File: config.mk
export PLATFORM = ihp-sg13g2
export DESIGN_NAME = fifo_n2w_flat
export DESIGN_NICKNAME = d
export VERILOG_FILES = /design/src/rtl/fifo_pkg.sv /design/src/rtl/fifo_n2w_if.sv /design/src/rtl/fifo_n2w_ctrl.sv /design/src/rtl/fifo_n2w.sv /design/src/flat_wrapper.sv
export SDC_FILE = /design/constraint.sdc
export NUM_CORES = 1
export LEC_CHECK = 0
export ABC_AREA = 1
export BUFFER_PORTS_ARGS = -buffer_cell sg13g2_buf_2
export CAP_MARGIN = 0
export CORE_ASPECT_RATIO = 0.9
export CORE_MARGIN = 22
export CORE_UTILIZATION = 40
export CTS_CLUSTER_DIAMETER = 40
export DETAILED_ROUTE_END_ITERATION = 8
export PLACE_DENSITY = 0.65
export SLEW_MARGIN = 15
export SYNTH_ARGS = -nofsm -noshare
export SYNTH_HDL_FRONTEND = slang
export SYNTH_SLANG_ARGS = --single-unit
File: constraint.sdc
create_clock -name clk -period 1.1 [get_ports clk]
set_input_delay 0.11 -clock clk [delete_from_list [all_inputs] [get_ports clk]]
set_output_delay 0.11 -clock clk [all_outputs]
set_load 0.01 [all_outputs]
File: src/rtl/fifo_pkg.sv
// Definitions shared by the asymmetric FIFOs (narrow-to-wide and wide-to-narrow).
// Both FIFOs must agree on the packing order so that a round trip preserves byte order.
package fifo_pkg;

    // 1: the first narrow word occupies the low half of a wide word.
    localparam bit LOW_FIRST = 1'b1;

    function automatic int depth(input int addr_width);
        return 1 << addr_width;
    endfunction

endpackage

File: src/rtl/fifo_n2w_if.sv
// Handshake bundle for the narrow-to-wide FIFO.
// The master side is the producer/consumer pair; the slave side is the FIFO itself.
interface fifo_n2w_if #(
    parameter int DATA_WIDTH = 8,
    parameter int ADDR_WIDTH = 3
);

    logic                      wr;
    logic [DATA_WIDTH-1:0]     w_data;
    logic                      rd;
    logic [2*DATA_WIDTH-1:0]   r_data;
    logic                      full;
    logic                      empty;
    logic [ADDR_WIDTH:0]       level;

    modport master (
        output wr, w_data, rd,
        input  r_data, full, empty, level
    );

    modport slave (
        input  wr, w_data, rd,
        output r_data, full, empty, level
    );

endinterface

File: src/rtl/fifo_n2w_ctrl.sv
// Pointer, occupancy and flag logic for the narrow-to-wide FIFO.
// Flags come from the level register alone, so wr/rd never reach them combinationally.
module fifo_n2w_ctrl
    import fifo_pkg::*;
#(
    parameter int ADDR_WIDTH = 3
) (
    input  logic                  clk,
    input  logic                  reset,
    input  logic                  wr,
    input  logic                  rd,
    output logic [ADDR_WIDTH-1:0] w_ptr,
    output logic [ADDR_WIDTH-1:0] r_ptr,
    output logic [ADDR_WIDTH:0]   level,
    output logic                  full,
    output logic                  empty,
    output logic                  wr_ok
);

    localparam int               LW         = ADDR_WIDTH + 1;
    localparam logic [LW-1:0]    FULL_LEVEL = LW'(depth(ADDR_WIDTH));

    logic rd_ok;

    assign full  = (level == FULL_LEVEL);
    assign empty = (level < LW'(2));
    assign wr_ok = wr & ~full;
    assign rd_ok = rd & ~empty;

    // A read retires a whole wide word, so the read pointer steps by two and stays even.
    always_ff @(posedge clk) begin
        if (reset) begin
            w_ptr <= '0;
            r_ptr <= '0;
            level <= '0;
        end else begin
            if (wr_ok)
                w_ptr <= w_ptr + ADDR_WIDTH'(1);
            if (rd_ok)
                r_ptr <= r_ptr + ADDR_WIDTH'(2);
            level <= level + LW'(wr_ok) - LW'({rd_ok, 1'b0});
        end
    end

endmodule

File: src/rtl/fifo_n2w.sv
// Narrow-to-wide FIFO: packs pairs of DATA_WIDTH-bit writes into 2*DATA_WIDTH-bit reads.
// The head wide word falls through combinationally from the storage array.
module fifo_n2w
    import fifo_pkg::*;
#(
    parameter int DATA_WIDTH = 8,
    parameter int ADDR_WIDTH = 3
) (
    input logic        clk,
    input logic        reset,
    fifo_n2w_if.slave  bus
);

    localparam int DEPTH = depth(ADDR_WIDTH);

    logic [DATA_WIDTH-1:0] mem [DEPTH];
    logic [ADDR_WIDTH-1:0] w_ptr;
    logic [ADDR_WIDTH-1:0] r_ptr;
    logic [ADDR_WIDTH-1:0] r_ptr_pair;
    logic                  wr_ok;
    logic [DATA_WIDTH-1:0] first_word;
    logic [DATA_WIDTH-1:0] second_word;

    fifo_n2w_ctrl #(
        .ADDR_WIDTH (ADDR_WIDTH)
    ) u_ctrl (
        .clk   (clk),
        .reset (reset),
        .wr    (bus.wr),
        .rd    (bus.rd),
        .w_ptr (w_ptr),
        .r_ptr (r_ptr),
        .level (bus.level),
        .full  (bus.full),
        .empty (bus.empty),
        .wr_ok (wr_ok)
    );

    // Storage is deliberately left out of reset; stale contents are hidden by the level count.
    always_ff @(posedge clk) begin
        if (wr_ok)
            mem[w_ptr] <= bus.w_data;
    end

    assign r_ptr_pair  = r_ptr + ADDR_WIDTH'(1);
    assign first_word  = mem[r_ptr];
    assign second_word = mem[r_ptr_pair];

    assign bus.r_data = LOW_FIRST ? {second_word, first_word}
                                  : {first_word, second_word};

endmodule

File: src/flat_wrapper.sv
// flat-port wrapper written by rule: the top's interface ports become plain ports
module fifo_n2w_flat import fifo_pkg::*;
#(
    parameter int DATA_WIDTH = 8,
    parameter int ADDR_WIDTH = 3
)
  (clk, reset, bus_wr, bus_w_data, bus_rd, bus_r_data, bus_full, bus_empty, bus_level);
  fifo_n2w_if #(.DATA_WIDTH(DATA_WIDTH), .ADDR_WIDTH(ADDR_WIDTH)) bus_i ();
  input logic clk;
  input logic reset;
  input wire logic [$bits(bus_i.wr)-1:0] bus_wr;
  input wire logic [$bits(bus_i.w_data)-1:0] bus_w_data;
  input wire logic [$bits(bus_i.rd)-1:0] bus_rd;
  output wire logic [$bits(bus_i.r_data)-1:0] bus_r_data;
  output wire logic [$bits(bus_i.full)-1:0] bus_full;
  output wire logic [$bits(bus_i.empty)-1:0] bus_empty;
  output wire logic [$bits(bus_i.level)-1:0] bus_level;
  assign bus_i.wr = bus_wr;
  assign bus_i.w_data = bus_w_data;
  assign bus_i.rd = bus_rd;
  assign bus_r_data = bus_i.r_data;
  assign bus_full = bus_i.full;
  assign bus_empty = bus_i.empty;
  assign bus_level = bus_i.level;
  fifo_n2w #(.DATA_WIDTH(DATA_WIDTH), .ADDR_WIDTH(ADDR_WIDTH)) u_core (.clk(clk), .reset(reset), .bus(bus_i));
endmodule
## After elaboration in Yosys (flattened, before gate mapping)

Memories as Yosys holds them, arrays and structs flattened. A register that Yosys moved wholly into a read port is not among the register bits.
Cells that the tools add are included.

| cells by class | value |
|---|---|
| order comparisons | 1 |
| muxes and demuxes | 4 |
| add/subtract/negate cells | 5 |
| equal/unequal tests | 1 |
| bitwise logic cells | 4 |

Operators with widths:

| cell | count |
|---|---|
| $add A3 B1 Y3 const B | 2 |
| $mux W3 | 2 |
| $add A4 B1 Y4 | 1 |
| $eq A4 B4 Y1 const B | 1 |
| $lt A4 B2 Y1 const B | 1 |
| $sub A4 B2 Y4 | 1 |
| $add A3 B2 Y3 const B | 1 |
| $and A1 B1 Y1 | 2 |
| $mux W1 | 2 |
| $not A1 Y1 | 2 |

| storage, ports and cells | value |
|---|---|
| register bits after elaboration | 10 |
| input bits | 12 |
| memories kept | 1 |
| output and inout bits | 22 |
| logic and storage cells | 19 |
| bits in writable memories | 64 |

Memories:

| name | depth | width | read ports | clocked after memory_dff | wr ports | line | RTL |
|---|---|---|---|---|---|---|---|
| u_core.mem | 8 | 8 | 2 | 1 | 1 | fifo_n2w.sv:16 | `logic [DATA_WIDTH-1:0] mem [DEPTH];` |

## Depth between registers and ports, before layout

Gate-level depths: netlist of run 1.

| depth | value |
|---|---|
| word-level depth | 5 |
| mapped depth | 9 |
| gate-level depth less buffers | 8 |

## Modules after synthesis

A second synthesis of run 1 with hierarchy kept.

| unflattened totals | value |
|---|---|
| cells, all modules | 560 |
| area, all modules | 7609.6 um2 |

Modules (own cells, without submodules):

| module | cells each | times used | sequential area each (um2) | area an instance (um2) |
|---|---|---|---|---|
| fifo_n2w | 487 | 1 | 3135.3 | 6631.6 |
| fifo_n2w_ctrl | 73 | 1 | 440.9 | 978.0 |

## Worst setup path after synthesis of run 1

Ideal clock, no wire load.

| timing path | value |
|---|---|
| path type | flip-flop to flip-flop |
| start | register u_core.u_ctrl.level[2] |
| end | memory u_core.mem[1][0] |
| arrival | 826 ps |
| library setup time | 127 ps |
| path buffers | 1 |
| stages on the path, launching flop included | 8 |
| clock period less this slack | 954 ps |
| required time | 973 ps |
| setup slack | 146 ps |
| cells stage by stage | dfrbpq_1 > nor2_2 > nand2_2 > nand2_2 > nor2_2 > nand2_2 > buf_4 > o21ai_1 |

| between the ends | value |
|---|---|
| word-level cells in the longest chain between the ends | 5 |

Ends and longest elaborated chain:

| what | line | RTL |
|---|---|---|
| start, declared | fifo_n2w_ctrl.sv:14 | `output logic [ADDR_WIDTH:0] level,` |
| start signal, assigned | fifo_n2w_ctrl.sv:41 | `level <= level + LW'(wr_ok) - LW'({rd_ok, 1'b0});` |
| $eq A4 B4 Y1 | fifo_n2w_ctrl.sv:25 | `assign full = (level == FULL_LEVEL);` |
| $not A1 Y1 | fifo_n2w_ctrl.sv:27 | `assign wr_ok = wr & ~full;` |
| $and A1 B1 Y1 | fifo_n2w_ctrl.sv:27 |  |
| $mux W1 | fifo_n2w.sv:41 | `if (wr_ok)` |
| $mux W1 (not written as such) | fifo_n2w.sv:42 | `mem[w_ptr] <= bus.w_data;` |
| end, declared | fifo_n2w.sv:16 |  |

No other way between the ends.

==> metrics.md, run 1 <==
| Metric | Value |
|---|---|
| Status | `finished, violations left` |
| Failing checks | `max-fanout violations, negative setup slack` |
| DRT Wirelength | `about 12000 um` |
| Clock Sinks | `75` |
| CP Launch Type | `register` |
| Metal3 Wirelength | `5420 um` |
| CTS tree | `done` |
| Worst Path Max Fanout | `8` |
| Fin crit period | `1.11 ns` |
| Post-synth cell types | `23` |
| Die Wd | `between 150 and 200 um` |
| Rel. slew slack | `0.902` |
| Hold crit path type | `in -> reg` |
| Worst setup margin | `-0.0111 ns` |
| Number of remaining DRC errors | `0` |
| Mapped Cells | `386` |
| First-pass DRT Iterations | `4` |
| Largest net degree at the start of global routing | `17` |
| CTS root buf | `buf_4` |
| Worst skew pair latency | `0.33 ns` |
| PD cells | `around 890 nW/um^2` |
| Main synth FF type | `dfrbpq_1` |
| Flop-to-flop setup slack | `0.07 ns` |
| Via count | `between 3000 and 4000` |
| Fin nets | `558` |
| # setup viols final | `1` |
| Syn_area_per_cell | `between 15 and 20 um^2` |
| RSZ-0062 raised after global routing | `true` |
| Cell taking the most area after synthesis | `dfrbpq_1` |
| Die Ht | `approximately 160 um` |
| Fmax | `0.900 GHz` |
| H-tree depth | `4` |
| # diodes | `0` |
| Finished Layout Cells | `549` |
| Tcrit/Tclk final | `1.01` |
| WL per Instance | `approximately 23 um` |
| LEAKAGE | `495 nW` |
| CTS Buf Count | `17` |
| Row count | `31` |
| Worst setup EP type | `output pin` |
| Initial Utilization | `0.407` |
| Die area | `28700 um^2` |
| PortBufs | `33` |
| Clock Skew | `0.00310 ns` |
| Via/cell ratio | `approximately 5.5` |
| Initial antenna violation count | `0` |
| Synth-to-layout area growth | `30.2%` |
| DRT antenna net count | `0` |
| Hold_ws | `0.105 ns` |
| Initial detailed-routing violation count | `roughly 140` |
| HPWL Detailed | `9270 um` |
| Most common cell in the netlist | `nand2_1` |
| Worst vdd ir | `14700 uV` |
| Worst slack at placement | `0.0310 ns` |
| WL Metal2 | `~6900 um` |
| First-pass GRT wire length | `roughly 20000 um` |
| Tapcells inserted | `0` |
| Tot GR Track Use | `0.0598` |
| Io pins | `34` |
| Yosys reg bits | `75` |
| Max-fanout violation count | `1` |
| Vias in the first global route | `3049` |
| Worst path required time | `0.99 ns` |
| CP Class | `reg -> out` |
| Register area share after synthesis | `0.585` |
| Synthesized area | `6280 um^2` |
| Arr. time, crit path | `1.00 ns` |
| Worst Tran Pin Value | `0.246 ns` |
| Share of the synthesized area in the top cell type | `0.585` |
| DP Cell Count | `between 500 and 600` |
| Total grt overflow | `0` |
| Max cap viols | `0` |
| Final Slew Violations | `0` |
| Layout cell share with drive strength beyond 1 | `0.219` |
| DP Area | `7230 um^2` |
| Final instance area | `roughly 8200 um^2` |
| Routed wl Metal4 | `224 um` |
| Syn. warnings | `1` |
| Clk slew on worst S/H paths | `0.03 ns` |
| Core area | `15400 um^2` |
| Top area cells in the synthesized netlist | `dfrbpq_1 (59%), nand2_1 (12%), o21ai_1 (9.2%), a21oi_1 (5.1%), a22oi_1 (2.8%)` |
| Commonest cells post-synth | `nand2_1 (107), dfrbpq_1 (75), o21ai_1 (64)` |
| Routability cong. | `around 0.52` |
| Final-report hold violation count | `0` |
| Clock Path Buffers | `2` |
| Final Util | `0.530` |
[where the power goes]
part           internal (W)  total, W  switching, W
clock               0.00111   0.00184      0.000731
sequential          0.00426   0.00444      0.000181
combinational      0.000456  0.000987      0.000531
[per-layer routing]
layer / share of wire / up-vias / global-route usage
Metal1: - / 1597 / -
Metal2: 0.55 / 1363 / 0.154
Metal3: 0.43 / 45 / 0.0928
Metal4: 0.018 / 0 / 0
Metal5: 0 / - / 0
[final timing paths]
path | startpoint | to | cells after the start
worst min register to register | u_core.mem[1][5]$_DFFE_PP_ | u_core.mem[1][5]$_DFFE_PP_ | 2
worst min-delay path | bus_rd | u_core.u_ctrl.level[3]$_SDFF_PP0_ | 5
worst max-delay path | register | bus_r_data[7] | 4
worst max register to register | u_core.u_ctrl.w_ptr[2]$_SDFFE_PP0P_ | u_core.mem[4][7]$_DFFE_PP_ | 4
[critical path: stages, from the launching register on]
cell and delay (ns):
dfrbpq_2 0.26, buf_8 0.12, a21oi_2 0.05, a22oi_1 0.12, buf_2 0.12
[stage by stage]
stage / power [W] / setup TNS [ns]
2_1_floorplan: 0.00492 / 0
3_3_place_gp: 0.00525 / 0
3_5_place_dp: 0.00528 / 0
4_1_cts: 0.00724 / -0.130
5_1_grt: 0.00756 / -1.06
6_report: 0.00727 / -0.0111
[layout make-up]
| class | count | area (um^2) |
|---|---|---|
| Sequential cell | 75 | 3680 |
| Fill cell | 900 | 7240 |
| Clock buffer | 17 | 392 |
| Multi-Input combinational cell | 266 | 2400 |
| Timing Repair Buffer | 88 | 974 |
| Tie cell | 75 | 544 |
| Clock inverter | 5 | 27.2 |
| Inverter | 23 | 149 |
[state kept, by name, summed over array words and instances (netlist names), named ones only]
signal               cells
u_core.mem              64
u_core.u_ctrl.w_ptr      3
u_core.u_ctrl.level      4
u_core.u_ctrl.r_ptr      2
[layout by cell type (no fill, tap or decap), types with 5 or more instances in the layout]
| master | synthesis | final |
|---|---|---|
| a21oi_1 | 35 | 15 |
| a21oi_2 | 1 | 21 |
| a22oi_1 | 16 | 16 |
| buf_1 | 8 | 31 |
| buf_2 | 9 | 41 |
| buf_4 | 4 | 5 |
| buf_8 | 0 | 25 |
| dfrbpq_1 | 75 | 70 |
| dfrbpq_2 | 0 | 5 |
| inv_1 | 22 | 23 |
| nand2_1 | 107 | 101 |
| nand2_2 | 6 | 12 |
| nand3_1 | 8 | 8 |
| nor2_1 | 10 | 9 |
| nor3_1 | 8 | 8 |
| o21ai_1 | 64 | 64 |
| tiehi | 1 | 75 |
[repair_timing]
action | CTS | global route
pin swaps | 8 | 17
endpoints found under the hold margin | 4 | 0
setup endpoints to repair | 17 | 49
hold buffers | 1 | 0
setup buffers | 1 | 15
resized for setup | 44 | 29
[kinds of logic after synthesis]
group	synth area share
AO/OA/AOI/OAI	0.173
XOR/XNOR	0.00462
buffers and inverters	0.0523
flip-flops	0.585
other	0.00116
AND/OR/NAND/NOR	0.184
No activity file was read; power rests on OpenSTA's default activity.
==> inputs of run 2 (changes only) <==
Settings changed: CELL_PAD_IN_SITES_DETAIL_PLACEMENT set to 1, CELL_PAD_IN_SITES_GLOBAL_PLACEMENT set to 1, PLACE_DENSITY 0.65 to 0.77.
==> run 2 against run 1 <==
Compared with the run above:
- worst setup slack about the same
- non-clock buffer count is 8 higher
- highest routed layer unchanged
- clock skew increased by 0.0043 ns
- hold slack gained 0.0030 ns
- sequential share of layout area fell by 0.70 points
- design area grew 1.6%
- the flow still finishes with violations (max-fanout violations, negative setup slack)
- global-route usage grew 0.51 points
==> metrics.md, run 2 (synthesis gave the netlist of run 1 again) <==
| Metric | Value |
|---|---|
| Commonest cells after routing, fill and taps aside | `nand2_1 (81), tiehi (75), dfrbpq_1 (69), o21ai_1 (64), buf_2 (46)` |
| Arr. time, crit path | `1.00 ns` |
| Worst Path Max Fanout | `8` |
| Hold crit path type | `in -> reg` |
| Worst setup margin | `-0.0114 ns` |
| Die area | `28700 um^2` |
| Status | `finished, violations left` |
| Final Slew Violations | `0` |
| Number of remaining DRC errors | `0` |
| GR Metal2 Demand/Resource | `0.164` |
| Worst Tran Pin Value | `about 0.25 ns` |
| HPWL Detailed | `roughly 9700 um` |
| RSZ-0062 raised after global routing | `true` |
| Tcrit/Tclk final | `1.01` |
| Crit-path slowest cell | `dfrbpq_2` |
| Metal3 Track Usage GR | `0.102` |
| Fin crit period | `1.11 ns` |
| GR Layer Usage Metal4 | `0.00145` |
| CP Class | `reg -> out` |
| Clock Skew | `approximately 0.0074 ns` |
| Multi-input gate area | `2410 um^2` |
| Max cap viols | `0` |
| Routability cong. | `0.511` |
| Worst setup EP type | `output pin` |
| Synth-to-layout area growth | `32.3%` |
| PortBufs | `33` |
| First-pass GRT wire length | `between 20000 and 25000 um` |
| Worst path required time | `0.99 ns` |
| Die Wd | `176 um` |
| Grt peak-use layer | `Metal2` |
| First-pass DRT Iterations | `4` |
| Core area | `15400 um^2` |
| Total grt overflow | `0` |
| Fmax | `0.900 GHz` |
| CP peak stage delay | `0.22 ns` |
| Worst-path cell chain | `inv_4 > buf_16 > nand2_2 > a22oi_1 > buf_2` |
| Failing checks | `max-fanout violations, negative setup slack` |
| Fill cells | `1062` |
| DP Cell Count | `a little over 500` |
| H-tree depth | `4` |
| Clock Sinks | `75` |
| Largest net degree at the start of global routing | `17` |
| Via count | `roughly 3200` |
| LEAKAGE | `432 nW` |
| Commonest non-fill, non-tap cell in the layout | `nand2_1` |
| Worst skew pair latency | `0.34 ns` |
| CTS tree | `done` |
| Final-report hold violation count | `0` |
| # setup viols final | `4` |
| Die Ht | `163 um` |
| Worst slack at placement | `-0.00420 ns` |
| Io pins | `34` |
| Sequential Area | `between 3000 and 4000 um^2` |
| Tot GR Track Use | `0.0649` |
| CP Launch Type | `register` |
| Rel. slew slack | `0.900` |
| Initial detailed-routing violation count | `between 100 and 150` |
| CTS root buf | `buf_4` |
| Finished Layout Cells | `557` |
| Initial Utilization | `0.407` |
| DRT Wirelength | `13900 um` |
| Via/cell ratio | `5.66` |
| Worst vdd ir | `13700 uV` |
| DRT antenna net count | `0` |
| Largest register by flop count | `u_core.mem` |
| WL per Instance | `between 20 and 25 um` |
| Vias in the first global route | `3257` |
| Clk slew on worst S/H paths | `0.03 ns` |
| Largest register FFs | `64` |
| Row count | `31` |
| Tapcells inserted | `0` |
| PD cells | `880 nW/um^2` |
| Max-fanout violation count | `1` |
| Fin nets | `approximately 570` |
| # diodes | `0` |
| Layout cell share with drive strength beyond 1 | `0.250` |
| CTS Buf Count | `17` |
| Initial antenna violation count | `0` |
| Largest regs | `u_core.mem x64, u_core.u_ctrl.level x4, u_core.u_ctrl.w_ptr x3` |
| Clock Path Buffers | `2` |
==> run 2: path summary, 6_finish.rpt <==
check | start | to | slack [ns] | cells after the start
min | bus_wr | u_core.u_ctrl.w_ptr[2]$_SDFFE_PP0P_ | 0.11 | 5
min reg2reg | u_core.mem[0][7]$_DFFE_PP_ | u_core.mem[0][7]$_DFFE_PP_ | 0.29 | 2
max reg2reg | u_core.u_ctrl.level[3]$_SDFF_PP0_ | u_core.mem[6][5]$_DFFE_PP_ | 0.04 | 8
max | u_core.u_ctrl.r_ptr[1]$_SDFFE_PP0P_ | bus_r_data[8] | -0.01 | 5
==> run 2: repair_timing <==
| item | CTS | global route |
|---|---|---|
| endpoints found under the setup margin | 23 | 75 |
| gates resized for setup | 43 | 49 |
| pin swaps | 11 | 25 |
| hold endpoints to repair | 3 | 0 |
| setup buffers | 3 | 21 |
| hold buffers | 1 | 0 |
==> run 2: worst max-delay path: cells and delay by family, from the launching register on <==
| family | cells | cell delay [ns] |
|---|---|---|
| DFF | 1 | 0.22 |
| buffers and inverters | 3 | 0.28 |
| and+or+nand+nor | 1 | 0.04 |
| AOI/OAI and AO/OA | 1 | 0.12 |
==> run 2: metrics by stage <==
stage | TNS [ns] | instance area, um^2 | power [W] | utilization | hold WS, ns
2_1_floorplan | 0 | 6820 | 0.00492 | - | 0.268
3_3_place_gp | 0 | 7220 | 0.00524 | 0.469 | 0.275
3_5_place_dp | -0.00420 | 7220 | 0.00528 | 0.469 | 0.270
4_1_cts | -0.0636 | 7870 | 0.00722 | 0.510 | 0.0444
5_1_grt | -1.40 | 8310 | 0.00761 | 0.539 | 0.117
6_report | -0.0193 | 8310 | 0.00731 | 0.539 | 0.108
==> run 2: layout make-up <==
cell class,count,share of cell area
Multi-Input combinational cell,266,0.290
Clock buffer,17,0.0472
Sequential cell,75,0.444
Clock inverter,5,0.00328
Tie cell,75,0.0655
Timing Repair Buffer,96,0.133
Inverter,23,0.0173
==> run 2: report_power, final <==
group	total (W)	internal [W]	switching (W)
Sequential	0.00444	0.00426	0.000181
Combinational	0.00101	0.000465	0.000546
Clock	0.00186	0.00111	0.000746
==> run 2: routing by layer <==
layer	wire (um)	vias up
Metal5	0	-
Metal3	5760	62
Metal1	-	1611
Metal4	412	0
Metal2	7740	1477
==> inputs of run 3 (changes only) <==
Settings changed: ABC_AREA 1 to not set, PLACE_DENSITY 0.77 to 0.73, SKIP_CTS_REPAIR_TIMING set to 1.
==> run 3 against run 2 <==
Compared with the run above:
- the run ends with max-fanout violations unresolved
- hold slack got worse by 0.073 ns
- flip-flop and latch count unchanged
- via count decreased by 37%
- core utilization decreased by 2.1 points
- clock skew decreased by 0.0034 ns
- first-iteration DRC count decreased by 53%
- combinational power decreased by 35%
- synthesized cell count decreased by 43%
- critical endpoint is now bus_r_data[11]
- largest cell class unchanged
- largest power group unchanged
==> metrics.md, run 3 <==
| Metric | Value |
|---|---|
| Status | `finished, violations left` |
| Failing checks | `max-fanout violations` |
| Top area cells in the synthesized netlist | `dfrbpq_1 (60%), mux2_1 (19%), mux4_1 (9.9%), nor2_1 (0.95%), nand2_2 (0.89%)` |
| Largest net degree at the start of global routing | `17` |
| DRT Wirelength | `slightly above 10000 um` |
| Metal3 Wirelength | `4590 um` |
| Finished Layout Cells | `366` |
| Clock Skew | `approximately 0.0040 ns` |
| Mapped Cells | `221` |
| Routability cong. | `a little under 0.5` |
| H-tree depth | `4` |
| Synthesized area | `6130 um^2` |
| Max-fanout violation count | `1` |
| Internal power | `0.00570 W` |
| Tcrit/Tclk final | `0.980` |
| Arr. time, crit path | `0.97 ns` |
| Max cap viols | `0` |
| Core area | `14800 um^2` |
| Syn_area_per_cell | `27.7 um^2` |
| Most common cell in the netlist | `dfrbpq_1` |
| # diodes | `0` |
| Initial detailed-routing violation count | `between 60 and 70` |
| Die Wd | `174 um` |
| Initial Utilization | `0.415` |
| Sw Share | `0.161` |
| Yosys reg bits | `75` |
| RSZ-0062 raised after global routing | `true` |
| Commonest non-fill, non-tap cell in the layout | `tiehi` |
| Cell depth of the worst hold path | `2` |
| Reg2reg end | `u_core.mem[7][2]$_DFFE_PP_` |
| DRT antenna net count | `0` |
| Reg2Reg Launch Point | `u_core.u_ctrl.level[0]$_SDFF_PP0_` |
| CTS Buf Count | `17` |
| Largest register FFs | `64` |
| Clk slew on worst S/H paths | `~0.030 ns` |
| CTS root buf | `buf_4` |
| Tot GR Track Use | `0.0516` |
| Fin nets | `375` |
| Fmax | `0.928 GHz` |
| CP Launch Type | `register` |
| Cell taking the most area after synthesis | `dfrbpq_1` |
| Commonest cells after routing, fill and taps aside | `tiehi (75), dfrbpq_1 (71), mux2_1 (65), buf_2 (36), buf_8 (17)` |
| CTS tree | `done` |
| PortBufs | `33` |
| Register area share after synthesis | `0.600` |
| Worst vdd ir | `7640 uV` |
| WL per Instance | `28.0 um` |
| Vias in the first global route | `2219` |
| Final Util | `0.518` |
| Hold Startpoint | `bus_w_data[3]` |
| NetSw | `0.00110 W` |
| DP Cell Count | `around 340` |
| Reg power frac | `0.634` |
| Post-synthesis compound-gate area fraction | `0.0166` |
| HPWL Detailed | `between 7000 and 8000 um` |
| Initial antenna violation count | `0` |
| Via count | `1993` |
| Final instance area | `7640 um^2` |
| Total grt overflow | `0` |
| Simple logic cell fraction of the synthesized area | `0.0628` |
| PD cells | `889 nW/um^2` |
| DP Area | `7030 um^2` |
| Tapcells inserted | `0` |
| Post-synthesis mux area share | `0.292` |
| CP Class | `reg -> out` |
| Synth-to-layout area growth | `24.8%` |
| WL Metal2 | `5670 um` |
| Combinational share of power | `0.096` |
| Worst skew pair latency | `between 0.3 and 0.4 ns` |
| Commonest cells post-synth | `dfrbpq_1 (75), mux2_1 (65), mux4_1 (16)` |
| Pwr Total | `0.00680 W` |
| Worst path required time | `0.99 ns` |
| Final-report hold violation count | `0` |
| Die Ht | `161 um` |
| Row count | `30` |
| First-pass DRT Iterations | `3` |
| Worst setup EP type | `output pin` |
| Final Slew Violations | `0` |
| Hold crit path type | `in -> reg` |
| Clock Path Buffers | `2` |
| Post-synthesis xor/xnor area fraction | `0.00948` |
| Flop-to-flop setup slack | `0.07 ns` |
| Number of remaining DRC errors | `0` |
| Rel. slew slack | `0.911` |
| Routed wl Metal4 | `1 um` |
| Io pins | `34` |
| LEAKAGE | `roughly 470 nW` |
| Clock Sinks | `75` |
| Fin crit period | `1.08 ns` |
| Worst Tran Pin Value | `0.224 ns` |
| First-pass GRT wire length | `15700 um` |
| FF-to-FF path depth | `5` |
| Clock power frac | `0.270` |
| Largest family of logic cells by synthesized area | `multiplexers` |
| Main synth FF type | `dfrbpq_1` |
| Layout cell share with drive strength beyond 1 | `0.205` |
| Largest register by flop count | `u_core.mem` |
| Post-synth cell types | `28` |
| # setup viols final | `0` |
| Hold EP | `u_core.mem[2][3]$_DFFE_PP_` |
| Via/cell ratio | `~5.4` |
| Syn. warnings | `1` |
| Die area | `between 20000 and 30000 um^2` |
| Share of the synthesized area in the top cell type | `0.600` |
| Largest regs | `u_core.mem x64, u_core.u_ctrl.level x4, u_core.u_ctrl.w_ptr x3` |
| Worst Path Max Fanout | `2` |
-- run 3: changes by cell type in the layout (fill, tap and decap cells not counted), sizes merged, moves of 5 or more --
cell   before  now
nand2     113   10
mux2        0   65
o21ai      64    2
buf       112   72
a21oi      36    8
inv        28    7
a22oi      16    0
mux4        0   16
nor3        8    1
nand3       8    3
-- run 3: per-layer routing --
layer,track usage,vias up,part of all wire
Metal5,0,-,0
Metal4,0,0,0.000097
Metal3,0.0827,2,0.45
Metal2,0.129,883,0.55
Metal1,-,1108,-
-- run 3: kinds of logic (layout without fill, tap and decap cells) --
logic type / count (synthesis) / count (layout)
xor gates and xnor gates: 4 / 4
other: 1 / 75
buffers and inverters: 10 / 81
and+or+nand+nor: 40 / 40
DFF: 75 / 75
muxes: 81 / 81
AOI/OAI and AO/OA: 10 / 10
-- run 3: worst max path at each step --
stage / startpoint / to / slack, ns
5_1_grt: u_core.u_ctrl.r_ptr[1]$_SDFFE_PP0P_ / bus_r_data[14] / -0.05
2_1_floorplan: u_core.u_ctrl.level[2]$_SDFF_PP0_ / u_core.mem[7][0]$_DFFE_PP_ / 0.12
4_1_cts: u_core.u_ctrl.r_ptr[1]$_SDFFE_PP0P_ / bus_r_data[15] / -0.12
3_5_place_dp: u_core.u_ctrl.w_ptr[0]$_SDFFE_PP0P_ / u_core.mem[6][3]$_DFFE_PP_ / 0.05
6_report: u_core.u_ctrl.r_ptr[1]$_SDFFE_PP0P_ / bus_r_data[11] / 0.02
3_3_place_gp: u_core.u_ctrl.w_ptr[0]$_SDFFE_PP0P_ / u_core.mem[6][5]$_DFFE_PP_ / 0.07
-- run 3: critical path, cell delays in order, from the launching register on --
cell	delay, ns
dfrbpq_2	0.21
buf_2	0.11
mux4_1	0.23
buf_2	0.09
-- run 3: cell type report --
class / instances / area, um^2
Multi-Input combinational cell: 135 / 2340
Tie cell: 75 / 544
Sequential cell: 75 / 3680
Inverter: 2 / 12.7
Timing Repair Buffer: 57 / 642
Clock inverter: 5 / 27.2
Fill cell: 879 / 7110
Clock buffer: 17 / 392
-- run 3: power by group through the flow --
stage / Combinational [W] / Clock [W] / Sequential (W)
after floorplan: 0.000445 / 0 / 0.00430
final: 0.000653 / 0.00183 / 0.00431
after global routing: 0.000718 / 0.00199 / 0.00434
after detailed placement: 0.000650 / 0 / 0.00435
after CTS: 0.000656 / 0.00189 / 0.00432
after global placement: 0.000641 / 0 / 0.00435
-- run 3: per-stage QoR --
| stage | setup WS [ns] | TNS [ns] | hold WS (ns) |
|---|---|---|---|
| 6_report | 0.0225 | 0 | 0.0355 |
| 5_1_grt | -0.0452 | -0.388 | 0.0154 |
| 4_1_cts | -0.117 | -1.30 | -0.0892 |
| 3_5_place_dp | 0.0486 | 0 | 0.271 |
| 3_3_place_gp | 0.0743 | 0 | 0.271 |
| 2_1_floorplan | 0.123 | 0 | 0.227 |
